<file path="config.mk">
export PLATFORM = ihp-sg13g2
export DESIGN_NAME = decoder_rr_arbiter
export DESIGN_NICKNAME = d
export VERILOG_FILES = /design/src/rtl/decoder_rr_arbiter.sv
export SDC_FILE = /design/constraint.sdc
export NUM_CORES = 1
export LEC_CHECK = 0
export BUFFER_PORTS_ARGS = -buffer_cell sg13g2_buf_2
export CORE_MARGIN = 20
export CORE_UTILIZATION = 30
export CTS_CLUSTER_SIZE = 6
export DETAILED_ROUTE_END_ITERATION = 12
export PLACE_DENSITY = 0.53
export SYNTH_ARGS = -nofsm -noshare
export SYNTH_HDL_FRONTEND = slang
export SYNTH_SLANG_ARGS = --single-unit
</file>
<file path="constraint.sdc">
create_clock -name clk -period 3.7 [get_ports clk]
set_clock_uncertainty 0.15 [all_clocks]
set_input_delay 0.37 -clock clk [delete_from_list [all_inputs] [get_ports clk]]
set_output_delay 0.37 -clock clk [all_outputs]
set_load 0.1 [all_outputs]
</file>
<file path="src/rtl/decoder_rr_arbiter.sv">
// Round-robin arbiter for 2**N requesters with a binary grant index and a registered one-hot select.
// Define ARB_TIMEOUT_EN to build the hold counter that force-releases a grant after HOLD_MAX cycles.
module decoder_rr_arbiter #(
    parameter int N        = 3,
    parameter int HOLD_MAX = 16,
    parameter int CNT_W    = 5
) (
    input  logic                clk,
    input  logic                rst_n,
    input  logic [(1<<N)-1:0]   req,
    input  logic                done,
    output logic                gnt_valid,
    output logic [N-1:0]        gnt_idx,
    output logic [(1<<N)-1:0]   gnt_onehot,
    output logic                timeout
);
    localparam int NREQ = 1 << N;

    generate
        if (HOLD_MAX < 2 || (64'd1 << CNT_W) < 64'(HOLD_MAX)) begin : g_bad_params
            $error("decoder_rr_arbiter: HOLD_MAX must be in 2..2**CNT_W");
        end
    endgenerate

    typedef enum logic {IDLE, GRANT} state_t;

    state_t            state_reg, state_next;
    logic [N-1:0]      ptr_reg, ptr_next;
    logic              gnt_valid_reg, gnt_valid_next;
    logic [N-1:0]      gnt_idx_reg, gnt_idx_next;
    logic [NREQ-1:0]   gnt_onehot_reg, gnt_onehot_next;
    logic              timeout_reg, timeout_next;

    logic              sel_found;
    logic [N-1:0]      sel_idx;
    logic [N-1:0]      cand;
    logic              owner_release;
    logic              force_release;

    // Scan from ptr upward with natural N-bit wrap; first pending request wins.
    always_comb begin
        sel_found = 1'b0;
        sel_idx   = ptr_reg;
        cand      = ptr_reg;
        for (int k = 0; k < NREQ; k++) begin
            cand = ptr_reg + N'(k);
            if (!sel_found && req[cand]) begin
                sel_found = 1'b1;
                sel_idx   = cand;
            end
        end
    end

    assign owner_release = done || !req[gnt_idx_reg];

`ifdef ARB_TIMEOUT_EN
    logic [CNT_W-1:0] hold_cnt_reg, hold_cnt_next;

    assign force_release = !owner_release && (hold_cnt_reg == CNT_W'(HOLD_MAX - 1));
    // Counts GRANT cycles; any cycle outside an ongoing grant restarts it at zero.
    assign hold_cnt_next = (state_reg == GRANT && state_next == GRANT) ? hold_cnt_reg + 1'b1
                                                                       : '0;

    always_ff @(posedge clk or negedge rst_n) begin
        if (!rst_n) begin
            hold_cnt_reg <= '0;
        end else begin
            hold_cnt_reg <= hold_cnt_next;
        end
    end
`else
    assign force_release = 1'b0;
`endif

    always_comb begin
        state_next     = state_reg;
        ptr_next       = ptr_reg;
        gnt_valid_next = gnt_valid_reg;
        gnt_idx_next   = gnt_idx_reg;
        timeout_next   = 1'b0;
        case (state_reg)
            IDLE: begin
                if (sel_found) begin
                    state_next     = GRANT;
                    gnt_valid_next = 1'b1;
                    gnt_idx_next   = sel_idx;
                end
            end
            GRANT: begin
                if (owner_release || force_release) begin
                    state_next     = IDLE;
                    gnt_valid_next = 1'b0;
                    gnt_idx_next   = '0;
                    ptr_next       = gnt_idx_reg + 1'b1;
                    timeout_next   = force_release;
                end
            end
            default: begin
                state_next     = IDLE;
                gnt_valid_next = 1'b0;
                gnt_idx_next   = '0;
            end
        endcase
    end

    // Enabled N-to-2**N decode of the next index, gated by next grant-valid.
    genvar gi;
    generate
        for (gi = 0; gi < NREQ; gi++) begin : g_dec
            assign gnt_onehot_next[gi] = gnt_valid_next && (gnt_idx_next == N'(gi));
        end
    endgenerate

    always_ff @(posedge clk or negedge rst_n) begin
        if (!rst_n) begin
            state_reg      <= IDLE;
            ptr_reg        <= '0;
            gnt_valid_reg  <= 1'b0;
            gnt_idx_reg    <= '0;
            gnt_onehot_reg <= '0;
            timeout_reg    <= 1'b0;
        end else begin
            state_reg      <= state_next;
            ptr_reg        <= ptr_next;
            gnt_valid_reg  <= gnt_valid_next;
            gnt_idx_reg    <= gnt_idx_next;
            gnt_onehot_reg <= gnt_onehot_next;
            timeout_reg    <= timeout_next;
        end
    end

    assign gnt_valid  = gnt_valid_reg;
    assign gnt_idx    = gnt_idx_reg;
    assign gnt_onehot = gnt_onehot_reg;
    assign timeout    = timeout_reg;

endmodule
</file>
Yosys cells after proc, flatten, opt, wreduce, memory -nomap -nowiden
Index checks and enable logic that the tools add are counted.
{"block": "op_classes", "n_addsub": 8, "mul": 0, "n_div": 0, "n_lt_le_gt_ge": 9, "n_eq_ne": 7, "n_shift": 0, "n_mux": 42, "n_bitwise": 1, "n_reduce_logical": 26}
{"op": "less-than comparator 3 x 4 -> 1 bit, second input constant", "count": 9}
{"op": "binary-select mux 1 bit (select 3 bit)", "count": 9}
{"op": "two-way mux 3 bit", "count": 9}
{"op": "two-way mux 1 bit", "count": 21}
{"op": "logical AND 1 bit", "count": 15}
{"op": "adder 3 bit, second input constant", "count": 4}
{"op": "== test 3 bit, second input constant", "count": 4}
{"op": "logical NOT 1 bit", "count": 8}
{"op": "adder 3 x 1 -> 3 bit, second input constant", "count": 2}
{"op": "adder 3 x 2 -> 3 bit, second input constant", "count": 2}
{"op": "== test 3 x 2 -> 1 bit, second input constant", "count": 2}
{"op": "one-hot mux 3 bit (2 select lines)", "count": 1}
{"op": "one-hot mux 1 bit (2 select lines)", "count": 2}
{"op": "== test 3 x 1 -> 1 bit, second input constant", "count": 1}
{"op": "logical NOT 3 bit", "count": 1}
{"op": "AND reduction 2 bit", "count": 1}
{"op": "logical OR 1 bit", "count": 1}
{"op": "inverter 1 bit", "count": 1}
{"block": "word_totals", "register_bits": 16, "latch_bits": 0, "mem_bits_rw": 0, "rom_bits": 0, "inputBits": 11, "word_cells": 98, "memories": 0}

Longest topological paths before layout
Gate-level depths: netlist (run 1).
{"block": "logic_depth", "ltp_word": 28, "mapped_depth": 13, "ltp_nobuf": 10}

Worst setup path after synthesis (run 1)
No wires, ideal clock.
{"block": "synth_path", "path_type": "in2reg", "start": "input port req[6]", "end": "register gnt_onehot_reg[1] (netlist: gnt_onehot[1])", "arrival_ns": 1.749, "setup_slack_ns": 1.681, "cell_stages": 10, "cell_sequence": "buf_2 -> mux4_1 -> nand2_1 -> nand4_1 -> a21oi_2 -> nand4_1 -> o21ai_1 -> a221oi_1 -> nor3_1 -> nor2b_1"}
{"block": "synth_via", "elab_chain_cells": 28}
{"element": "start: declaration", "line_no": "10", "source": "input logic [(1<<N)-1:0] req,"}
{"element": "binary-select mux 1 bit (select 3 bit)", "line_no": "47", "source": "if (!sel_found && req[cand]) begin"}
{"element": "two-way mux 1 bit (not written as such)", "line_no": "47"}
{"element": "two-way mux 1 bit", "line_no": "47"}
{"element": "logical NOT 1 bit", "line_no": "47"}
{"element": "logical AND 1 bit", "line_no": "47"}
{"element": "two-way mux 1 bit", "line_no": "47"}
{"element": "logical NOT 1 bit", "line_no": "47"}
{"element": "logical AND 1 bit", "line_no": "47"}
{"element": "(+13 left out)"}
{"element": "logical NOT 1 bit", "line_no": "47"}
{"element": "logical AND 1 bit", "line_no": "47"}
{"element": "two-way mux 3 bit / two-way mux 1 bit (equally long branches)", "line_no": "47"}
{"element": "two-way mux 3 bit", "line_no": "83", "source": "if (sel_found) begin"}
{"element": "one-hot mux 3 bit (2 select lines)", "line_no": "81", "source": "case (state_reg)"}
{"element": "== test 3 x 1 -> 1 bit", "line_no": "110", "source": "assign gnt_onehot_next[gi] = gnt_valid_next && (gnt_idx_next == N'(gi));"}
{"element": "logical AND 1 bit *", "line_no": "110"}
{"element": "named net gnt_onehot_next[1]", "line_no": "31", "source": "logic [NREQ-1:0] gnt_onehot_reg, gnt_onehot_next;"}
{"element": "end signal: assignment", "line_no": "127", "source": "gnt_onehot_reg <= gnt_onehot_next;"}
{"element": "end: declaration", "line_no": "31"}
The timed path passes the listed nets; every way through them passes the cells marked *. The select of a mux whose other input is x is not followed.
A chain may end at the register's enable or synchronous reset.

Worst setup path in the final report (run 1)
{"block": "layout_path", "start": "register ptr_reg[1]", "end": "register gnt_onehot_reg[1] (netlist: gnt_onehot[1])"}
{"block": "layout_via", "elab_chain_cells": 28}
{"element": "start: declaration", "line_no": "28", "source": "logic [N-1:0] ptr_reg, ptr_next;"}
{"element": "start signal: assignment", "line_no": "124", "source": "ptr_reg <= ptr_next;"}
{"element": "parallel branches: the longest is 27 deep, another holds adder 3 x 1 -> 3 bit"}
{"element": "logical AND 1 bit *", "line_no": "110"}
{"element": "named net gnt_onehot_next[1]", "line_no": "31"}
Mark *: on every way through the listed nets, which the timed path passes. The select of a mux whose other input is x is not followed.

==> reports/qor.csv, run 1 <==
stage,metric,value,unit
logic_synthesis,synth-main-ff-cell,dfrbpq_1,
setup_path,crit_required,3610,ps
place,placed_area,0.00313,mm2
floorplan,pin_count,24,
timing,report.final.slew_viol_count,0,
logic_synthesis,synth_top_cells_by_count,"nand2_1, dfrbpq_1, nor2_1",
cells_and_area,regArea,784,um2
place,dp_hpwl,5080,um
detailed_routing,ant_nets,0,
floorplan,taps,0,
logic_synthesis,syn_inst,200,
logic_synthesis,synth_top_area_share,25.3,%
timing,worstMarginPinSlew,336,ps
floorplan,rows,26,
global_routing,track_usage,4.38,%
clock_network,hold_buffers,0,
clock_network,clkLatencyLatePin,190,ps
setup_path,arrival,2510,ps
detailed_routing,top_layer,Metal4,
floorplan,die_h,142,um
detailed_routing,routedWlPerCell,28.2,um
cells_and_area,multi_input_area,0.00195,mm2
timing,finalCritPeriodShare,70.5,%
outcome,status,finished clean,
detailed_routing,drc,0,
global_routing,grt_pass1_wl,9790,um
setup_path,cp_slowest_cell,dfrbpq_1,
cells_and_area,fillers,674,
timing,rsz0062_at_grt,false,
timing,fmax,0.384,GHz
logic_synthesis,yosysWarnings,1,
logic_synthesis,yosysMostFrequentCell,nand2_1,
global_routing,grt_pass1_vias,1520,
detailed_routing,totalWireLength,6450,um
logic_synthesis,syn_nets,211,
logic_synthesis,synth_area_per_cell,15.5,um2
timing,min_period,2610,ps
cells_and_area,largest_reg_flops,8,
detailed_routing,route.metal3.wl,2740,um
flow_run,max-cap-violations,0,
setup_path,crit_type,flip-flop to flip-flop,
setup_path,crit_path_max_incr_delay,310,ps
setup_path,path_cells,"buf_1, buf_1, mux2_2, mux2_1, or2_2, a21oi_2, nand4_1, o21ai_1, a221oi_1, nor3_1, nor2b_1",
clock_network,ctsLongestPathBuffers,2,
cells_and_area,diodes,0,
place,port_buffers,22,
floorplan,coreArea,0.00995,mm2
detailed_routing,drtIter0Drc,70,
floorplan,die-area,0.0201,mm2
logic_synthesis,synth_area_leaders,"dfrbpq_1, mux4_1, buf_8",
timing,drv_fanout,0,
clock_network,cts_max_level,2,
setup_path,crit_top_cell,buf_1,
detailed_routing,first_pass_iters,4,
logic_synthesis,yosysTopAreaCell,dfrbpq_1,
pwr,irDropWorstVdd,3430,uV
cells_and_area,fin_nets,242,
clock_network,clk_pin_slew_worst_paths,50,ps
floorplan,start_util,31.2,%
timing,fin_setup_tns,0,ps
clock_network,cts_resized,0,
cells_and_area,post_route_cells_drive_above_1_share,19.2,%
cells_and_area,fin_util,32.2,%
timing,relSlewSlack,86.6,%
global_routing,grt_max_degree,9,
cells_and_area,design_area,0.00320,mm2
detailed_routing,viasPerCell,6.76,
logic_synthesis,synth_seq_cells,16,
detailed_routing,vias,1548,
clock_network,clock-sinks,16,
pwr,total_leakage_power,433,nW
detailed_routing,metal2_length,3570,um
logic_synthesis,synth_cell_types,36,
clock_network,cts-buffers-inserted,5,
setup_path,cp_max_fo,8,
logic_synthesis,seq_area_frac_synth,25.3,%
worst_hold_path,hp-class,flip-flop to flip-flop,
cells_and_area,syn2layout_area_growth,3.28,%
logic_synthesis,syn_area,0.00310,mm2
clock_network,cts-root-buf,buf_4,
timing,setup_viol,0,
clock_network,cts_setup_buffers,0,
timing,holdWs,273,ps
clock_network,cts_tree,done,
timing,hold_viol,0,
global_routing,antenna_found_initial,0,
setup_path,cp-start-kind,flip-flop,
global_routing,overflow,0,
floorplan,die_x,142,um
setup_path,worstSetupEndpointType,flip-flop,
place,gp_congestion,0.473,
detailed_routing,wl_metal4,142,um
pwr,powerDensity,399,mW/mm2
## final cells by class
type | instances | area share [%]
Clock buffer | 5 | 2.27
Sequential cell | 16 | 24.5
Inverter | 8 | 1.47
Timing Repair Buffer | 41 | 10.5
Multi-Input combinational cell | 158 | 61.0
Tie cell | 1 | 0.227
## final timing paths
check	from	endpoint	slack, ps	cells past startpoint
setup / recovery	ptr_reg[1]	gnt_onehot[1]	1090	11
hold / removal	gnt_idx[2]	ptr_reg[2]	270	3
setup reg to reg	ptr_reg[1]	gnt_onehot[1]	1090	11
hold reg to reg	gnt_idx[2]	ptr_reg[2]	270	3
max in group asynchronous	rst_n	gnt_onehot[6]	2880	2
min in group asynchronous	rst_n	gnt_idx[1]	440	2
## where the power goes
part	switching [W]	internal (W)
Sequential	0.0000366	0.000316
Clock	0.0000447	0.0000496
Combinational	0.000474	0.000358
Total	0.000555	0.000723
## worst max-delay path, delay by kind of cell, from the launching register on
kind	cells	cell delay (ps)
flip-flops	1	310
multiplexers	2	380
AO/OA/AOI/OAI	3	480
AND/OR/NAND/NOR	4	700
buffers and inverters	2	450
## cell usage in the layout, fill, tap and decap left out, types with 6 or more instances in the layout
master    synthesis  final
a221oi_1          6      6
o21ai_1          12     12
mux2_2            7      7
a21oi_1          10     10
buf_2             2     22
inv_1             6      6
nand2b_1          8      8
mux4_1           10     10
dfrbpq_1         16     16
buf_1             3     19
and2_1            7      7
nor2b_1           9      9
mux2_1            6      6
nand2_1          17     17
nor2_1           16     16
## logic make-up after synthesis
kind of cell | after synthesis | synth area share, %
AOI/OAI and AO/OA | 36 | 12.6
DFF | 16 | 25.3
xor gates and xnor gates | 6 | 2.81
muxes | 23 | 20.3
buffers and inverters | 25 | 11.5
and+or+nand+nor | 93 | 27.3
other | 1 | 0.234
## stage by stage
stage               instances  setup slack, ps  total power [W]
floorplan                 200             1680          0.00110
global placement          224             1210          0.00118
detailed placement        224             1120          0.00118
CTS                       229             1100          0.00128
global route              229              879          0.00135
finish                    229             1090          0.00128
## routing by layer
metal / track usage [%] / vias to the layer above
Metal3: 6.58 / 21
Metal5: 0 / -
Metal2: 11.6 / 735
Metal1: - / 792
Metal4: 0 / 0
Power figures use the tool's default switching activity.
==> run 2, diff against run 1 <==
- PLACE_DENSITY: 0.53 -> 0.55
- clock period: 3.7 -> 2.3 ns (I/O delays scaled with it)
==> reports/qor.csv, run 2 (synthesized netlist as in run 1, its figures left out) <==
stage,metric,value,unit,change
setup_path,crit_type,flip-flop to flip-flop,,
timing,fin_setup_tns,0,ps,unchanged
timing,holdWs,259,ps,-13.8 ps
clock_network,hold_buffers,0,,unchanged
floorplan,die_h,142,um,unchanged
place,dp_hpwl,5120,um,+0.76%
clock_network,clkLatencyLatePin,180,ps,about the same
global_routing,grt_pass1_wl,10100,um,+2.7%
detailed_routing,ant_nets,0,,unchanged
cells_and_area,diodes,0,,unchanged
timing,setup_viol,0,,unchanged
floorplan,pin_count,24,,unchanged
pwr,irDropWorstVdd,3700,uV,+7.7%
setup_path,r2r_cells,10,,-1
setup_path,cp-startpoint,ptr_reg[0],,
cells_and_area,final_common_cell,buf_2,,
detailed_routing,vias,1555,,+0.45%
clock_network,cts_tree,done,,
cells_and_area,regArea,789,um2,+0.69%
timing,hold_viol,0,,unchanged
floorplan,rows,26,,unchanged
setup_path,rr_endpoint,gnt_onehot[1],,
detailed_routing,viasPerCell,6.56,,-2.9%
setup_path,crit_required,2200,ps,-1410 ps
cells_and_area,fin_nets,250,,+3.3%
timing,report.final.slew_viol_count,0,,unchanged
outcome,status,finished clean,,
setup_path,cp-start-kind,flip-flop,,
cells_and_area,fillers,678,,+0.59%
clock_network,cts-root-buf,buf_4,,
cells_and_area,syn2layout_area_growth,5.85,%,
floorplan,start_util,31.2,%,unchanged
pwr,powerDensity,639,mW/mm2,+60%
global_routing,grt_max_degree,9,,unchanged
timing,fmax,0.463,GHz,+21%
detailed_routing,routedWlPerCell,27.7,um,-1.8%
cells_and_area,post_route_cells_drive_above_1_share,22.4,%,+3.1 points
cells_and_area,final_cell_mix,"buf_2, buf_1, nand2_1",,
setup_path,cp_max_fo,7,,-1
global_routing,grt_pass1_vias,1573,,+3.5%
timing,worstMarginPinSlew,303,ps,-32.9 ps
setup_path,r2r_start,ptr_reg[0],,
cells_and_area,largest_reg_flops,8,,unchanged
timing,finalCritPeriodShare,93.9,%,+23 points
clock_network,clk_pin_slew_worst_paths,40,ps,about the same
global_routing,overflow,0,,unchanged
clock_network,cts_max_level,2,,unchanged
detailed_routing,drc,0,,unchanged
timing,relSlewSlack,87.9,%,+1.3 points
timing,min_period,2160,ps,-448 ps
detailed_routing,first_pass_iters,4,,unchanged
place,gp_congestion,0.464,,-1.8%
floorplan,coreArea,0.00995,mm2,unchanged
setup_path,r2r_slack,140,ps,-950 ps
global_routing,track_usage,4.48,%,+0.097 points
cells_and_area,multi_input_area,0.00195,mm2,unchanged
floorplan,die_x,142,um,unchanged
floorplan,taps,0,,unchanged
timing,drv_fanout,0,,unchanged
place,port_buffers,22,,unchanged
clock_network,cts-buffers-inserted,5,,unchanged
pwr,totalPowerFinal,0.00210,W,+64%
global_routing,antenna_found_initial,0,,unchanged
setup_path,worstSetupEndpointType,flip-flop,,
cells_and_area,fin_util,33.0,%,+0.80 points
detailed_routing,drtIter0Drc,76,,+8.6%
flow_run,max-cap-violations,0,,unchanged
detailed_routing,totalWireLength,6560,um,+1.6%
setup_path,crit_path_end,gnt_onehot[1],,
worst_hold_path,hp-class,input port to flip-flop,,
floorplan,die-area,0.0201,mm2,unchanged
clock_network,ctsLongestPathBuffers,2,,unchanged
pwr,total_leakage_power,428,nW,-1.3%
clock_network,clock-sinks,16,,unchanged
setup_path,arrival,2060,ps,-450 ps
-- run 2: changes by cell type in the layout (fill, tap and decap cells not counted) --
cell,previous run,this run
buf_1,19,21
dfrbpq_2,0,3
buf_4,5,6
buf_2,22,27
dfrbpq_1,16,13
-- run 2: worst min-delay path by stage --
| stage | start | end | slack (ps) | cells after the start |
|---|---|---|---|---|
| floorplan | rst_n | gnt_idx[0] | 180 | 0 |
| global placement | gnt_idx[1] | gnt_idx[1] | 250 | 2 |
| detailed placement | gnt_valid | gnt_valid | 250 | 3 |
| CTS | done | gnt_idx[1] | 250 | 6 |
| global route | done | gnt_idx[1] | 280 | 6 |
| finish | done | gnt_idx[1] | 260 | 6 |
-- run 2: report_power, final --
group	total, W	switching (W)	internal [W]
logic	0.00137	0.000766	0.000602
registers	0.000586	0.0000726	0.000513
clock network	0.000144	0.0000642	0.0000796
-- run 2: through the flow --
step	area, um2	instances	setup slack, ps
3_3_place_gp	3180	230	67.2
4_1_cts	3260	235	49.0
5_1_grt	3280	237	-9.97
3_5_place_dp	3180	230	77.0
6_report	3280	237	140
2_1_floorplan	3100	200	400
-- run 2: final cells by class --
cell class | instances | area share [%]
tie cells | 1 | 0.221
repair buffers | 49 | 12.5
flip-flops and latches | 16 | 24.0
clock buffers | 5 | 2.21
multi-input cells | 158 | 59.5
inverters | 8 | 1.44
-- run 2: metal layers --
metal,track usage (%),routed length [um]
Metal5,0,0
Metal4,0,87
Metal3,6.74,2740
Metal2,11.8,3730
-- run 2: repair_timing --
action,4_1_cts,5_1_grt
setup buffers,0,2
gates resized for setup,0,7
setup endpoints to repair,0,8
-- run 2: critical path: stages, from the launching register on --
cell and delay, ps:
dfrbpq_2 260, buf_4 150, nand2_2 120, xnor2_1 170, and2_1 140, nor2_1 170, nand4_1 200, o21ai_1 170
a221oi_1 190, nor3_1 180, nor2b_1 140
==> run 3, diff against run 2 <==
- BUFFER_PORTS_ARGS: -buffer_cell sg13g2_buf_2 -> unset
- CORE_ASPECT_RATIO: unset -> 2
- DONT_BUFFER_PORTS: unset -> 1
- PLACE_DENSITY: 0.55 -> 0.52
==> reports/qor.csv, run 3 (synthesized netlist as in run 1, its figures left out) <==
stage,metric,value,unit,change
setup_path,path_cells,"buf_8, buf_2, buf_2, nor4_1, nor4_1, a21o_1, nor3_1, a221oi_1, xnor2_1, o21ai_1, buf_8, nor2b_1",,
global_routing,grt_max_degree,17,,+8
detailed_routing,routedWlPerCell,32.0,um,+16%
detailed_routing,vias,1569,,+0.90%
outcome,status,finished clean,,
floorplan,taps,0,,unchanged
timing,relSlewSlack,79.4,%,-8.5 points
cells_and_area,largest_reg_flops,8,,unchanged
setup_path,crit_required,2160,ps,-40 ps
pwr,powerDensity,694,mW/mm2,+8.5%
floorplan,die_h,184,um,+30%
setup_path,arrival,1980,ps,-80 ps
detailed_routing,ant_nets,0,,unchanged
timing,hold_viol,0,,unchanged
setup_path,crit_path_max_incr_delay,290,ps,+30 ps
setup_path,worstSetupEndpointType,flip-flop,,
clock_network,cts_max_level,2,,unchanged
timing,fmax,0.474,GHz,+2.3%
detailed_routing,wl_metal4,727,um,+740%
floorplan,pin_count,24,,unchanged
global_routing,overflow,0,,unchanged
clock_network,hold_buffers,0,,unchanged
setup_path,cp_slowest_cell,nor4_1,,
setup_path,cp-start-kind,flip-flop,,
place,port_buffers,0,,-100%
pwr,irDropWorstVdd,3960,uV,+7.2%
setup_path,crit_family,compound AO/OA/AOI/OAI gates,,
cells_and_area,final_common_cell,buf_1,,
detailed_routing,route.metal3.wl,2490,um,-9.0%
clock_network,clkLatencyLatePin,140,ps,-40 ps
timing,rsz0062_at_grt,false,,
clock_network,clk_pin_slew_worst_paths,30,ps,about the same
pwr,total_leakage_power,435,nW,+1.7%
floorplan,coreArea,0.0100,mm2,+0.49%
flow_run,max-cap-violations,0,,unchanged
clock_network,cts_tree,done,,
detailed_routing,drtIter0Drc,105,,+38%
place,dp_hpwl,5780,um,+13%
detailed_routing,viasPerCell,7.23,,+10%
place,gp_congestion,0.492,,+6.0%
detailed_routing,metal2_length,3740,um,+0.13%
cells_and_area,final_cell_mix,"buf_1, nand2_1, nor2_1",,
timing,finalCritPeriodShare,91.8,%,-2.1 points
worst_hold_path,hp-class,input port to async pin,,
clock_network,clock-sinks,16,,unchanged
clock_network,cts-buffers-inserted,5,,unchanged
timing,min_period,2110,ps,-48.9 ps
setup_path,crit_cells,12,,+2
cells_and_area,post_route_cells_drive_above_1_share,16.1,%,-6.2 points
clock_network,cts-root-buf,buf_8,,
timing,setup_viol,0,,unchanged
timing,drv_fanout,0,,unchanged
detailed_routing,first_pass_iters,4,,unchanged
cells_and_area,syn2layout_area_growth,4.04,%,
floorplan,start_util,31.0,%,-0.15 points
pwr,totalPowerFinal,0.00224,W,+6.7%
detailed_routing,totalWireLength,6950,um,+6.1%
floorplan,rows,37,,+42%
cells_and_area,diodes,0,,unchanged
floorplan,die_x,112,um,-21%
global_routing,antenna_found_initial,0,,unchanged
floorplan,die-area,0.0206,mm2,+2.5%
setup_path,worst-path-buf-inv,4,,+3
global_routing,grt_pass1_vias,1497,,-4.8%
global_routing,track_usage,4.91,%,+0.43 points
setup_path,cp_max_fo,8,,+1
setup_path,r2r_cells,12,,+2
cells_and_area,fin_nets,230,,-8.0%
global_routing,grt_pass1_wl,10900,um,+8.2%
clock_network,ctsLongestPathBuffers,2,,unchanged
timing,fin_setup_tns,0,ps,unchanged
setup_path,crit_type,flip-flop to flip-flop,,
timing,worstMarginPinSlew,516,ps,+213 ps
timing,report.final.slew_viol_count,0,,unchanged
detailed_routing,drc,0,,unchanged
==> run 3: cell types whose count changed in the layout (fill, tap and decap cells not counted) <==
cell,before,now
buf_2,27,5
buf_8,0,10
buf_4,6,0
buf_1,21,19
dfrbpq_1,13,14
dfrbpq_2,3,2
nor4_1,5,4
nor4_2,0,1
==> run 3: power by group <==
part           switching [W]  internal, W
Clock              0.0000734     0.000159
Combinational       0.000637     0.000659
Sequential          0.000195     0.000514
==> run 3: area by class of cell <==
class                      count  area (um2)
fill                         687        6780
multi-input combinational    158        1960
sequential                    16         787
timing repair buffer          29         301
clock buffer                   5         118
inverter                       8        47.2
tie                            1        7.26
==> run 3: repair_timing <==
action | CTS | global route
setup buffers | 0 | 1
endpoints found under the setup margin | 0 | 8
gates resized for setup | 0 | 3
==> run 3: metrics by stage <==
step                      utilization [%]  instances  worst slack [ps]  hold slack (ps)  cell area (um2)
after floorplan                         -        200               400              177             3100
after global placement               30.9        211               154              187             3090
after detailed placement             30.9        211               137              186             3090
after CTS                            32.0        216               122             39.3             3200
after global routing                 32.3        217              6.97             40.9             3230
final                                32.3        217               189             39.1             3230
==> run 3: worst paths after layout <==
path	from	to	slack [ps]
min	rst_n	ptr_reg[0]	40
min reg2reg	state_reg	state_reg	220
max reg2reg	ptr_reg[1]	gnt_onehot[7]	190
min in group clk	state_reg	state_reg	220
max in group asynchronous	rst_n	state_reg	1930
max	ptr_reg[1]	gnt_onehot[7]	190
==> run 3: worst register-to-register path: stages (launching register included) <==
cell and delay (ps):
dfrbpq_2 240, buf_8 120, buf_2 110, buf_2 120, nor4_1 60, nor4_1 290, a21o_1 210, nor3_1 50
a221oi_1 170, xnor2_1 90, o21ai_1 160, buf_8 130, nor2b_1 90
==> run 3: metal layers <==
layer | share of wire, % | vias up | track usage [%]
Metal2 | 54 | 721 | 14.4
Metal5 | 0 | - | 0
Metal3 | 36 | 78 | 6.01
Metal1 | - | 770 | -
Metal4 | 10 | 0 | 0.354
